===== src/rtl/sys_bridge_pkg.sv =====
// Shared types and constants for the CPU-to-slot system bridge.
// Slot map defaults: data memory, timer 0, timer 1.
package sys_bridge_pkg;

   localparam int AW = 32;
   localparam int DW = 32;
   localparam int BW = 4;

   typedef enum logic [1:0] {
      S_IDLE   = 2'd0,
      S_ACCESS = 2'd1,
      S_RESP   = 2'd2
   } state_e;

   localparam logic [AW-1:0] DM_BASE  = 32'h0000_0000;
   localparam logic [AW-1:0] DM_MASK  = 32'hFFFF_C000;
   localparam logic [AW-1:0] TC0_BASE = 32'h0000_7F00;
   localparam logic [AW-1:0] TC0_MASK = 32'hFFFF_FFF0;
   localparam logic [AW-1:0] TC1_BASE = 32'h0000_7F10;
   localparam logic [AW-1:0] TC1_MASK = 32'hFFFF_FFF0;

   function automatic int idx_w(input int n);
      return (n > 1) ? $clog2(n) : 1;
   endfunction

endpackage


===== src/rtl/sys_bridge_addr_decoder.sv =====
// Parallel base/mask slot decoder; the lowest hitting slot wins.
module addr_decoder
   import sys_bridge_pkg::*;
#(
   parameter int N  = 3,
   parameter int IW = 2
) (
   input  logic [AW-1:0]   addr_i,
   input  logic [N*AW-1:0] base_i,
   input  logic [N*AW-1:0] mask_i,
   output logic            hit_o,
   output logic [IW-1:0]   idx_o,
   output logic [N-1:0]    onehot_o
);

   // Walk high to low so the lowest index overrides on overlap.
   always_comb begin
      hit_o    = 1'b0;
      idx_o    = '0;
      onehot_o = '0;
      for (int i = N - 1; i >= 0; i--) begin
         if ((addr_i & mask_i[i*AW +: AW]) == base_i[i*AW +: AW]) begin
            hit_o    = 1'b1;
            idx_o    = IW'(i);
            onehot_o = N'(1) << i;
         end
      end
   end

endmodule


===== src/rtl/sys_bridge.sv =====
// Multi-cycle bridge from the CPU data port to N memory-mapped slots,
// with bus-error reporting for unmapped addresses and slot timeouts.
module sys_bridge
   import sys_bridge_pkg::*;
#(
   parameter int                    N_SLV    = 3,
   parameter logic [N_SLV*AW-1:0]   SLV_BASE = {TC1_BASE, TC0_BASE, DM_BASE},
   parameter logic [N_SLV*AW-1:0]   SLV_MASK = {TC1_MASK, TC0_MASK, DM_MASK},
   parameter int                    TIMEOUT  = 16
) (
   input  logic                clk,
   input  logic                reset_n,
   input  logic                cpu_req,
   input  logic [AW-1:0]       cpu_addr,
   input  logic [DW-1:0]       cpu_wdata,
   input  logic [BW-1:0]       cpu_byteen,
   output logic                cpu_busy,
   output logic                cpu_ack,
   output logic [DW-1:0]       cpu_rdata,
   output logic                cpu_err,
   output logic [AW-1:0]       cpu_err_addr,
   output logic [N_SLV-1:0]    slv_sel,
   output logic [AW-1:0]       slv_addr,
   output logic [DW-1:0]       slv_wdata,
   output logic [BW-1:0]       slv_byteen,
   input  logic [N_SLV-1:0]    slv_ready,
   input  logic [N_SLV*DW-1:0] slv_rdata
);

   localparam int IW = idx_w(N_SLV);
   localparam int CW = (TIMEOUT > 0) ? $clog2(TIMEOUT + 1) : 1;

   state_e             state_q;
   logic [IW-1:0]      idx_q;
   logic [N_SLV-1:0]   sel_q;
   logic [AW-1:0]      addr_q;
   logic [DW-1:0]      wdata_q;
   logic [BW-1:0]      be_q;
   logic [CW-1:0]      cnt_q;
   logic [DW-1:0]      rdata_q;
   logic               err_q;
   logic [AW-1:0]      err_addr_q;

   logic               dec_hit;
   logic [IW-1:0]      dec_idx;
   logic [N_SLV-1:0]   dec_oh;
   logic               in_acc;
   logic               tmo;

   addr_decoder #(
      .N  (N_SLV),
      .IW (IW)
   ) u_dec (
      .addr_i   (cpu_addr),
      .base_i   (SLV_BASE),
      .mask_i   (SLV_MASK),
      .hit_o    (dec_hit),
      .idx_o    (dec_idx),
      .onehot_o (dec_oh)
   );

   assign in_acc = (state_q == S_ACCESS);
   assign tmo    = (TIMEOUT != 0) && (cnt_q == CW'(TIMEOUT - 1));

   always_ff @(posedge clk or negedge reset_n) begin
      if (!reset_n) begin
         state_q    <= S_IDLE;
         idx_q      <= '0;
         sel_q      <= '0;
         addr_q     <= '0;
         wdata_q    <= '0;
         be_q       <= '0;
         cnt_q      <= '0;
         rdata_q    <= '0;
         err_q      <= 1'b0;
         err_addr_q <= '0;
      end else begin
         unique case (state_q)
            S_IDLE: begin
               if (cpu_req) begin
                  addr_q  <= cpu_addr;
                  wdata_q <= cpu_wdata;
                  be_q    <= cpu_byteen;
                  cnt_q   <= '0;
                  if (dec_hit) begin
                     idx_q   <= dec_idx;
                     sel_q   <= dec_oh;
                     state_q <= S_ACCESS;
                  end else begin
                     err_q      <= 1'b1;
                     rdata_q    <= '0;
                     err_addr_q <= cpu_addr;
                     state_q    <= S_RESP;
                  end
               end
            end
            S_ACCESS: begin
               // Ready beats a coincident timeout.
               if (slv_ready[idx_q]) begin
                  rdata_q <= (be_q == '0) ? slv_rdata[idx_q*DW +: DW] : '0;
                  err_q   <= 1'b0;
                  sel_q   <= '0;
                  state_q <= S_RESP;
               end else if (tmo) begin
                  rdata_q    <= '0;
                  err_q      <= 1'b1;
                  err_addr_q <= addr_q;
                  sel_q      <= '0;
                  state_q    <= S_RESP;
               end else begin
                  cnt_q <= cnt_q + CW'(1);
               end
            end
            S_RESP: begin
               cnt_q   <= '0;
               state_q <= S_IDLE;
            end
            default: state_q <= S_IDLE;
         endcase
      end
   end

   assign cpu_busy     = (state_q != S_IDLE);
   assign cpu_ack      = (state_q == S_RESP);
   assign cpu_rdata    = rdata_q;
   assign cpu_err      = err_q;
   assign cpu_err_addr = err_addr_q;
   assign slv_sel      = sel_q;
   assign slv_addr     = in_acc ? addr_q : '0;
   assign slv_wdata    = in_acc ? wdata_q : '0;
   assign slv_byteen   = in_acc ? be_q : '0;

endmodule


===== config.mk =====
export PLATFORM = asap7
export DESIGN_NAME = sys_bridge
export DESIGN_NICKNAME = d
export VERILOG_FILES = /design/src/rtl/sys_bridge_pkg.sv /design/src/rtl/sys_bridge_addr_decoder.sv /design/src/rtl/sys_bridge.sv
export SDC_FILE = /design/constraint.sdc
export NUM_CORES = 1
export LEC_CHECK = 0
export ABC_CLOCK_PERIOD_IN_PS = 310
export BUFFER_PORTS_ARGS = -buffer_cell BUFx2_ASAP7_75t_R
export CAP_MARGIN = 10
export CORE_UTILIZATION = 47
export CORNER = TC
export DETAILED_ROUTE_END_ITERATION = 10
export GPL_ROUTABILITY_DRIVEN = 0
export PLACE_DENSITY = 0.79
export SLEW_MARGIN = 20
export SYNTH_ARGS = -nofsm -noshare
export SYNTH_HDL_FRONTEND = slang
export SYNTH_SLANG_ARGS = --single-unit

===== constraint.sdc =====
# times in ps, capacitances in fF
create_clock -name clk -period 310 [get_ports clk]
set_input_delay 15.5 -clock clk [delete_from_list [all_inputs] [get_ports clk]]
set_output_delay 15.5 -clock clk [all_outputs]
set_load 2 [all_outputs]

# == After elaboration in Yosys (flattened, before gate mapping) ==
# Cells that the tools add are included.
# totals
reg_bits,145
out_inout_bits,138
wordCells,82
# classes
addsub,1
n_lt_le_gt_ge,1
n_eq_ne,12
n_shift,1
n_mux,44
n_reduce_logical,13
# ops
op,n
2-to-1 mux 32 bit,11
case mux 32 bit (2 select lines),2
variable part select 96 x 8 -> 32 bit,1
"== test 28 x 11 -> 1 bit, second input constant",2
zero test 32 bit,1
2-to-1 mux 3 bit,7
2-to-1 mux 5 bit,3
case mux 5 bit (3 select lines),1
2-to-1 mux 2 bit,7
AND reduction 4 bit,3
"!= test 2 bit, second input constant",5
2-to-1 mux 1 bit,8
case mux 3 bit (2 select lines),1
"adder 5 x 1 -> 5 bit, second input constant",1
"== test 5 x 4 -> 1 bit, second input constant",1
AND reduction 5 bit,1
zero test 4 bit,1
2-to-1 mux 4 bit,1
case mux 2 bit (2 select lines),1
AND reduction 2 bit,2
nonzero test 2 bit,2
"less-than comparator 2 x 3 -> 1 bit, second input constant",1
"!= test 3 x 1 -> 1 bit, second input constant",1
AND reduction 3 bit,1
other kinds (7),7

# == Longest topological paths before layout ==
# Gate-level depths: netlist of run 1.
# logic_depth
depth_word,7
depth_mapped,9

# == Modules after synthesis ==
# Synthesis of run 1 repeated with hierarchy kept, for this count alone.
# unflattened
hier_cells,1004
hier_area_um2,141.411
# modules_own_cells
mod,instances,cells_per_inst,area_each_um2,seq_area_each_um2
sys_bridge,1,775,112.076,54.967
addr_decoder,1,229,29.335,0.000

# == Least setup slack after synthesis of run 1 ==
# Ideal clock, no wire load.
# synth_path
kind,register -> register
startpoint,reg idx_q[0]
endpoint,reg err_addr_q[10] (netlist: cpu_err_addr[10])
setup_ps,18.8
arrival_time_ps,302.4
required_ps,291.2
slack_ps,-11.2
stages_incl_launch_ff,9
n_path_buf,2
period_less_slack_ps,321.2
path_cell_list,DFFASRHQNx1 > INVx1 > NOR2x1 > AOI22x1 > OA211x2 > BUFx2 > BUFx2 > AO21x1 > OA21x2
# synth_between
elab_chain_cells,4
# synth_rtl
item,line,text
start: declaration,sys_bridge.sv:34,logic [IW-1:0] idx_q;
start signal: assignment,sys_bridge.sv:86,idx_q <= dec_idx;
binary-select mux 1 bit (select 2 bit),sys_bridge.sv:99,if (slv_ready[idx_q]) begin
2-to-1 mux 1 bit (not written as such),sys_bridge.sv:99,
!= test 2 bit (no line),n/a,
AND reduction 5 bit (no line),n/a,
end signal: assignment,sys_bridge.sv:92,err_addr_q <= cpu_addr;
end signal: assignment,sys_bridge.sv:107,err_addr_q <= addr_q;
end: declaration,sys_bridge.sv:42,logic [AW-1:0] err_addr_q;
# No other way between the ends. The select of a mux whose other input is x is not followed.
# A chain may end at the register's enable or synchronous reset.

# == Final worst setup path of run 1 ==
# layout_path
startpoint,reg state_q[1]
endpoint,reg wdata_q[21]
# layout_between
elab_chain_cells,2
# layout_rtl
item,line,text
start: declaration,sys_bridge.sv:33,state_e state_q;
start signal: assignment,sys_bridge.sv:67,state_q <= S_IDLE;
start signal: assignment,sys_bridge.sv:88,state_q <= S_ACCESS;
start signal: assignment,sys_bridge.sv:93,state_q <= S_RESP;
zero test 2 bit,sys_bridge.sv:78,unique case (state_q)
AND reduction 2 bit (no line),n/a,
end signal: assignment,sys_bridge.sv:82,wdata_q <= cpu_wdata;
end: declaration,sys_bridge.sv:37,logic [DW-1:0] wdata_q;
# No other way between the ends.

==> results of run 1 <==
## per-stage QoR
stage          hold WS, ps  instances    util  cell area (um2)  total power, mW
2_1_floorplan       -5.663        925       -            117.7            1.525
3_3_place_gp         38.45       1316  0.6146            142.5            1.711
3_5_place_dp         38.70       1316  0.6146            142.5            1.725
4_1_cts             -28.14       1622  0.7248            168.1            2.411
5_1_grt            -0.1007       1683  0.7492            173.7            2.519
6_report             2.815       1683  0.7492            173.7            2.455
## cells by family after synthesis
group,count (synthesis),synth area share
simple gates,212,0.1720
flops,145,0.4934
other cells,1,0.0003926
compound gates,284,0.2612
buf+inv,139,0.07303
## registers in the layout (all words and copies together), names as in the netlist
signal        count
idx_q             2
be_q              4
addr_q           32
cnt_q             5
cpu_rdata        32
cpu_err           1
wdata_q          32
slv_sel           3
cpu_err_addr     32
state_q           2
## area by class of cell
type	instances	area share
clock buffers	21	0.02333
tie cells	145	0.03651
multi-input cells	497	0.2793
flip-flops and latches	145	0.3164
well taps	112	0.01880
clock inverters	10	0.006378
inverters	80	0.02031
repair buffers	673	0.2990
## metal layers
layer / wire length (um) / vias to the layer above / GRT usage
M7: 0 / - / 0
M6: 0 / 0 / 0
M5: 194 / 2 / 0.04416
M4: 519 / 211 / 0.05306
M3: 1782 / 976 / 0.2713
M2: 1044 / 5838 / 0.2726
M1: - / 4018 / -
## how the worst max path moves through the flow
stage                 startpoint                to  slack (ps)
CTS                   state_q[0]       slv_addr[2]         0.9
global route          state_q[0]      slv_wdata[2]          -4
finish                state_q[1]       wdata_q[21]           2
detailed placement  cpu_addr[15]  cpu_err_addr[25]           4
global placement    cpu_addr[15]  cpu_err_addr[28]           6
floorplan               idx_q[0]  cpu_err_addr[10]           1
## what timing repair did
item                                    in CTS  in global routing
hold endpoints to repair                   176                 21
resized for setup                            7                 12
setup buffers                                1                 10
endpoints found under the setup margin      68                 88
gates cloned                                 1                  6
pin swaps                                    0                  1
hold buffers                               273                 45
## worst register-to-register path: stages (launching register included)
cell	delay, ps
DFFASRHQNx1	74
BUFx3	34
AND3x1	36
BUFx10	38
NOR2x1	72
AO21x1	27
BUFx2	20
## where the power goes
part	switching (mW)	total [mW]	internal [mW]
Combinational	0.468	1.02	0.548
Sequential	0.152	0.922	0.770
Clock	0.232	0.516	0.285
## cells in the final DEF (no fill, tap or decap), types with 13 or more instances in the layout
cell	netlist	layout
BUFx10	0	22
BUFx6f	4	13
OA21x2	37	37
BUFx3	3	24
AO22x2	28	28
AO21x1	166	166
INVx1	80	78
NOR2x1	141	139
AO22x1	36	36
DFFASRHQNx1	145	145
TIEHIx1	1	145
AND2x2	36	36
BUFx2	52	625
==> flow_metrics.tcl, run 1 <==
set metrics [dict create \
    worst_pin_slew_ps 184.0 \
    clockBufferDepth 2 \
    routed_wl_mm 3.540 \
    portBuffers 307 \
    ys_types 28 \
    syn_avg_cell_area_um2 0.1426 \
    grt_max_degree 79 \
    rows 56 \
    cts_made_buffers 17 \
    crit_arrival_ps 384 \
    nets 1729 \
    fmax_mhz 3248 \
    worst-path-stages 6 \
    ys_top_cells_by_count "AO21x1 (166), DFFASRHQNx1 (145), NOR2x1 (141), INVx1 (80), BUFx2 (52)" \
    dieWidth_um 17.40 \
    synth_most_common_cell "AO21x1" \
    slew_viol_final 0 \
    r2r_slack_ps 2 \
    grt_pass1_vias 10130 \
    coreArea_um2 231.9 \
    rsz0062_at_grt "yes" \
    hold_viol 0 \
    final-seq-area_um2 54.97 \
    powerDensity_mw_per_mm2 14130 \
    design.die.area_um2 302.6 \
    drive_gt1_frac 0.5220 \
    hold_depth 5 \
    ys_ff_latch 145 \
    grt-ovfl-total 0 \
    worst-setup-path-type "register to register" \
    setup_viol 0 \
    cp_cell_sequence "BUFx3 -> AND3x1 -> BUFx10 -> NOR2x1 -> AO21x1 -> BUFx2" \
    fin_skew_ps 5.489 \
    power_leakage_nw 143.4 \
    post-route-period-util 0.9933 \
    path_buf_inv 3 \
    ir_worst_vdd_uv 6120 \
    io_pins 308 \
    period_needed_ps 307.9 \
    setup_ws_ps 2.082 \
    ys_warn_count 1 \
    cp_data_required_time_ps 386 \
    slew_headroom 0.4250 \
    synth-seq-area-share 0.4934 \
    initial_utilization 0.4804 \
    cts.sinks 145 \
    min_from "cpu_wdata[4]" \
    finalSetupTns_ps 0 \
    yosys.area.top_type "DFFASRHQNx1" \
    r2r-start "state_q[1]" \
    clock_latency_ps 84 \
    multiInputGateArea_um2 48.52 \
    netlist_instances 781 \
    grt_util_all_layers 0.1307 \
    dieHeight_um 17.40 \
    synth.area.top_cells "DFFASRHQNx1 (49%), AO21x1 (13%), NOR2x1 (11%)" \
    worstHoldEndpoint "wdata_q[4]" \
    r2r_cells 6 \
    dp_hpwl_mm 2.149 \
    syn_area_um2 111.4 \
    synth_top_cell_area_share 0.4934 \
    end_kind "register" \
    drt_iter0_drc 216 \
    dp_worst_setup_slack_ps 3.841 \
    htreeDepth 4 \
    drv_cap 0 \
    ant_nets 0 \
    cts_tree "done" \
    start_kind "register" \
    n_fill_cell 1073 \
    syn2layout_area_growth_pct 55.95 \
    clk_transition_reported_paths_ps 16 \
    diodes 0 \
    wl_per_cell_um 2.103 \
    worstPathMaxFanout 78 \
    drtPass1Iterations 4 \
    critPathSlowestCell "DFFASRHQNx1" \
    status "completed" \
    drc_errors 0 \
    synth-main-ff-cell "DFFASRHQNx1" \
    vias 11050 \
    cpLargestDelayFamily "buffers and inverters" \
    worstReg2RegEnd "wdata_q[21]" \
    async_reset_ff_frac 1.000 \
    critPathMaxStageDelay_ps 74 \
    grt_pass1_wl_mm 5.088 \
    root_buffer "BUFx4" \
    via_per_inst 6.563 \
    hold_path_class "primary input to register" \
]
(Power assumes the default switching activity.)
==> run 2: changes to the inputs <==
- CELL_PAD_IN_SITES_DETAIL_PLACEMENT: unset -> 1
- CELL_PAD_IN_SITES_GLOBAL_PLACEMENT: unset -> 2
- CORE_UTILIZATION: 47 -> 29
- PLACE_DENSITY: 0.79 -> unset
- PLACE_DENSITY_LB_ADDON: unset -> 0.1
- SLEW_MARGIN: 20 -> unset
==> flow_metrics.tcl, run 2 (synthesis results as in run 1) <==
set metrics [dict create \
    mostFrequentLayoutCells "BUFx2 (668), AO21x1 (166), DFFASRHQNx1 (145), TIEHIx1 (145), NOR2x1 (117)" \
    clock_latency_ps 85 \
    cts_made_buffers 17 \
    initial_utilization 0.2932 \
    io_pins 308 \
    finish.utilization 0.4743 \
    cp_data_required_time_ps 375 \
    hold_viol 0 \
    n_fill_cell 2750 \
    htreeDepth 4 \
    worstPathMaxFanout 19 \
    hold_path_class "primary input to register" \
    worst_pin_slew_ps 201.5 \
    ant_nets 0 \
    comb_power_share 0.389 \
    dieWidth_um 21.60 \
    start_kind "register" \
    powerDensity_mw_per_mm2 13370 \
    p_int_mw 1.583 \
    drive_gt1_frac 0.5507 \
    postLayoutCellArea_um2 180.2 \
    dp_hpwl_mm 2.454 \
    clk_transition_reported_paths_ps 16 \
    setup_viol 0 \
    share_seq_of_total_power 0.386 \
    fin_skew_ps 5.257 \
    diodes 0 \
    multiInputGateArea_um2 49.91 \
    rsz0062_at_grt "yes" \
    worst-setup-path-type "register to register" \
    cts_tree "done" \
    drtPass1Iterations 4 \
    p_sw_frac 0.3433 \
    dieHeight_um 21.60 \
    finalSetupTns_ps 0 \
    power_leakage_nw 150.7 \
    m4WireLength_um 348 \
    slew_headroom 0.3702 \
    final-seq-area_um2 54.97 \
    post-route-period-util 0.9894 \
    cts.sinks 145 \
    root_buffer "BUFx4" \
    clockPowerShare 0.225 \
    p_switching_mw 0.8274 \
    m2_length_mm 1.545 \
    via_per_inst 6.163 \
    rows 72 \
    grt_max_degree 46 \
    drc_errors 0 \
    status "completed" \
    placed_area_um2 143.9 \
    nets 1773 \
    final_cells 1760 \
    vias 10850 \
    finalPower_mw 2.410 \
    fmax_mhz 3260 \
    coreArea_um2 380.0 \
    drv_cap 0 \
    grt-ovfl-total 0 \
    slew_viol_final 0 \
    wl_m3_mm 1.771 \
    drt_iter0_drc 160 \
    ir_worst_vdd_uv 4794 \
    crit_arrival_ps 372 \
    grt_pass1_vias 10380 \
    placed_cells 1350 \
    portBuffers 307 \
    grt_pass1_wl_mm 5.568 \
    design.die.area_um2 466.5 \
    final_common_cell "BUFx2" \
    wl_per_cell_um 2.181 \
    period_needed_ps 306.7 \
    clockBufferDepth 2 \
    grt_util_all_layers 0.09580 \
    end_kind "register" \
    syn2layout_area_growth_pct 61.78 \
    routed_wl_mm 3.839 \
]
run 2: cell count changes in the layout (fill, tap and decap cells not counted), sizes merged:
cell     previous run  this run
BUF               694       744
NAND2              11        10
CKINVDC             1         0
INV                89        86
run 2: power by group through the flow:
| stage | registers (mW) | logic (mW) | clock network (mW) |
|---|---|---|---|
| CTS | 0.930 | 0.921 | 0.550 |
| global route | 0.942 | 0.988 | 0.569 |
| global placement | 0.923 | 0.810 | 0 |
| floorplan | 0.906 | 0.619 | 0 |
| detailed placement | 0.923 | 0.815 | 0 |
| finish | 0.930 | 0.938 | 0.542 |
run 2: layout make-up:
type | instances | share of cell area
clock buffer | 26 | 0.02637
clock inverter | 6 | 0.002750
inverter | 80 | 0.01958
multi-input combinational | 496 | 0.2769
sequential | 145 | 0.3050
tap | 144 | 0.02330
tie | 145 | 0.03519
timing repair buffer | 718 | 0.3110
run 2: through the flow:
stage,worst slack [ps],hold slack [ps]
floorplan,1.316,-5.663
global placement,7.634,38.97
detailed placement,2.557,40.05
CTS,0.3317,-21.88
global route,-4.190,-0.3667
finish,3.277,5.080
run 2: worst paths after layout:
| kind | cells past startpoint | startpoint | to | slack (ps) |
|---|---|---|---|---|
| max | 7 | idx_q[0] | cpu_err_addr[2] | 3 |
| min | 5 | slv_rdata[44] | cpu_rdata[12] | 5 |
| max reg2reg | 7 | idx_q[0] | cpu_err_addr[2] | 3 |
| min reg2reg | 1 | slv_sel[1] | slv_sel[1] | 57 |
| max in group asynchronous | 5 | reset_n | cpu_err_addr[27] | 211 |
| min in group asynchronous | 5 | reset_n | wdata_q[15] | 12 |
run 2: timing repair:
| action | CTS | global route |
|---|---|---|
| cloned | 4 | 2 |
| hold buffers | 279 | 85 |
| setup buffers | 5 | 3 |
| hold endpoints to repair | 178 | 68 |
| pin swaps | 2 | 5 |
| resized for setup | 37 | 11 |
| endpoints found under the setup margin | 68 | 130 |
run 2: per-layer routing:
layer,track usage,vias up,share of wire
M2,0.2210,5956,0.40
M3,0.1837,597,0.46
M1,-,4106,-
M6,0,0,0
M7,0,-,0
M4,0.03448,187,0.091
M5,0.03227,0,0.045
run 2: critical path, stage by stage (launching register included):
cell and delay, ps:
DFFASRHQNx1 69, AND2x2 29, AO21x1 24, AOI22x1 30, OA211x2 49, BUFx6f 28
AO21x1 26, OA21x2 21
==> run 3: changes to the inputs <==
- SETUP_SLACK_MARGIN: unset -> 50.0
==> flow_metrics.tcl, run 3 (synthesis results as in run 1) <==
set metrics [dict create \
    status "completed" \
    postLayoutCellArea_um2 189.9 \
    final_common_cell "BUFx2" \
    rsz0062_at_grt "yes" \
    fin_skew_ps 5.042 \
    clock_latency_ps 85 \
    root_buffer "BUFx4" \
    io_pins 308 \
    m2_length_mm 1.578 \
    grt_pass1_wl_mm 5.828 \
    via_per_inst 6.138 \
    clockBufferDepth 2 \
    ant_nets 0 \
    drv_cap 0 \
    mostFrequentLayoutCells "BUFx2 (659), AO21x1 (166), DFFASRHQNx1 (145), TIEHIx1 (145), NOR2x1 (110)" \
    whs_ps 4.831 \
    wl_per_cell_um 2.264 \
    dieHeight_um 21.60 \
    worst-setup-path-type "register to output pin" \
    cp_data_required_time_ps 295 \
    initial_utilization 0.2932 \
    grt_pass1_vias 10480 \
    grt_max_degree 93 \
    cts_made_buffers 17 \
    m4WireLength_um 371 \
    powerDensity_mw_per_mm2 13130 \
    period_needed_ps 304.5 \
    diodes 0 \
    drc_errors 0 \
    fmax_mhz 3284 \
    grt_util_all_layers 0.1013 \
    syn2layout_area_growth_pct 70.50 \
    n_fill_cell 2708 \
    crit_arrival_ps 289 \
    dp_hpwl_mm 2.477 \
    ir_worst_vdd_uv 4968 \
    grt-ovfl-total 0 \
    nets 1835 \
    cts.sinks 145 \
    routed_wl_mm 4.125 \
    worstPathMaxFanout 21 \
    clk_transition_reported_paths_ps 15 \
    setup_viol 0 \
    slew_headroom 0.4024 \
    drive_gt1_frac 0.5727 \
    hold_path_class "primary input to register" \
    setup_ws_ps 5.472 \
    placed_area_um2 144.2 \
    slew_viol_final 0 \
    hold_viol 0 \
    wl_m3_mm 1.965 \
    dieWidth_um 21.60 \
    power_leakage_nw 168.2 \
    worst_pin_slew_ps 191.2 \
    portBuffers 307 \
    use_m2 0.2218 \
    coreArea_um2 380.0 \
    htreeDepth 4 \
    cts_tree "done" \
    drtPass1Iterations 4 \
    rows 72 \
    dp_worst_setup_slack_ps -2.705 \
    gr-max-usage-layer "M2" \
    m4_usage 0.04122 \
    end_kind "output pin" \
    design.die.area_um2 466.5 \
    drt_iter0_drc 164 \
    post-route-period-util 0.9823 \
    finalPower_mw 2.494 \
    start_kind "register" \
    vias 11180 \
    use_m3 0.2009 \
]
==> run 3: cell types whose count changed in the layout (fill, tap and decap cells not counted), moves of 5 or more <==
cell,previous run,this run
NOR2x1,117,110
BUFx12f,1,6
BUFx3,24,54
BUFx2,668,659
NOR2x2,24,31
BUFx6f,19,50
BUFx8,2,7
==> run 3: power breakdown <==
part / internal, mW / total, mW / switching, mW
Combinational: 0.525 / 0.985 / 0.460
Sequential: 0.771 / 0.936 / 0.165
Clock: 0.350 / 0.573 / 0.223
==> run 3: layout make-up <==
cell class              count  area (um2)  area share
clock buffers              27       5.234     0.02756
repair buffers            780       64.59      0.3400
clock inverters             5      0.4082    0.002149
well taps                 144       4.199     0.02211
multi-input cells         496       50.67      0.2667
tie cells                 145       6.342     0.03339
inverters                  80       3.543     0.01865
flip-flops and latches    145       54.97      0.2894
==> run 3: routing by layer <==
metal	vias to the layer above	part of all wire
M5	2	0.050
M1	4229	-
M7	-	0.00024
M6	2	0
M4	203	0.090
M2	6148	0.38
M3	600	0.48
==> run 3: worst max-delay path, cell delays in order, from the launching register on <==
cell	delay (ps)
DFFASRHQNx1	63
BUFx3	27
NAND2x2	15
BUFx3	23
BUFx12f	20
NOR2x1	20
BUFx2	26
==> run 3: per-stage QoR <==
step,setup TNS [ps],cells,util
2_1_floorplan,0,925,-
3_3_place_gp,0,1350,0.3795
3_5_place_dp,-3.802,1350,0.3795
4_1_cts,0,1699,0.4704
5_1_grt,-471.0,1822,0.4998
6_report,0,1822,0.4998
==> run 3: repair_timing <==
| item | CTS | global route |
|---|---|---|
| pin swaps | 10 | 9 |
| setup buffers | 17 | 4 |
| endpoints found under the setup margin | 143 | 202 |
| hold buffers | 284 | 116 |
| cloned | 16 | 3 |
| endpoints found under the hold margin | 169 | 52 |
| gates resized for setup | 109 | 44 |
==> run 3: worst paths after layout <==
path,slack [ps],to,cells past startpoint,start
worst max-delay path,5,slv_addr[8],6,state_q[1]
worst min register to register,56,slv_sel[1],1,slv_sel[1]
worst max register to register,9,cpu_rdata[2],8,idx_q[0]
max in group asynchronous,234,wdata_q[2],5,reset_n
worst min-delay path,5,cpu_err,6,slv_ready[2]
min in group asynchronous,8,addr_q[12],5,reset_n
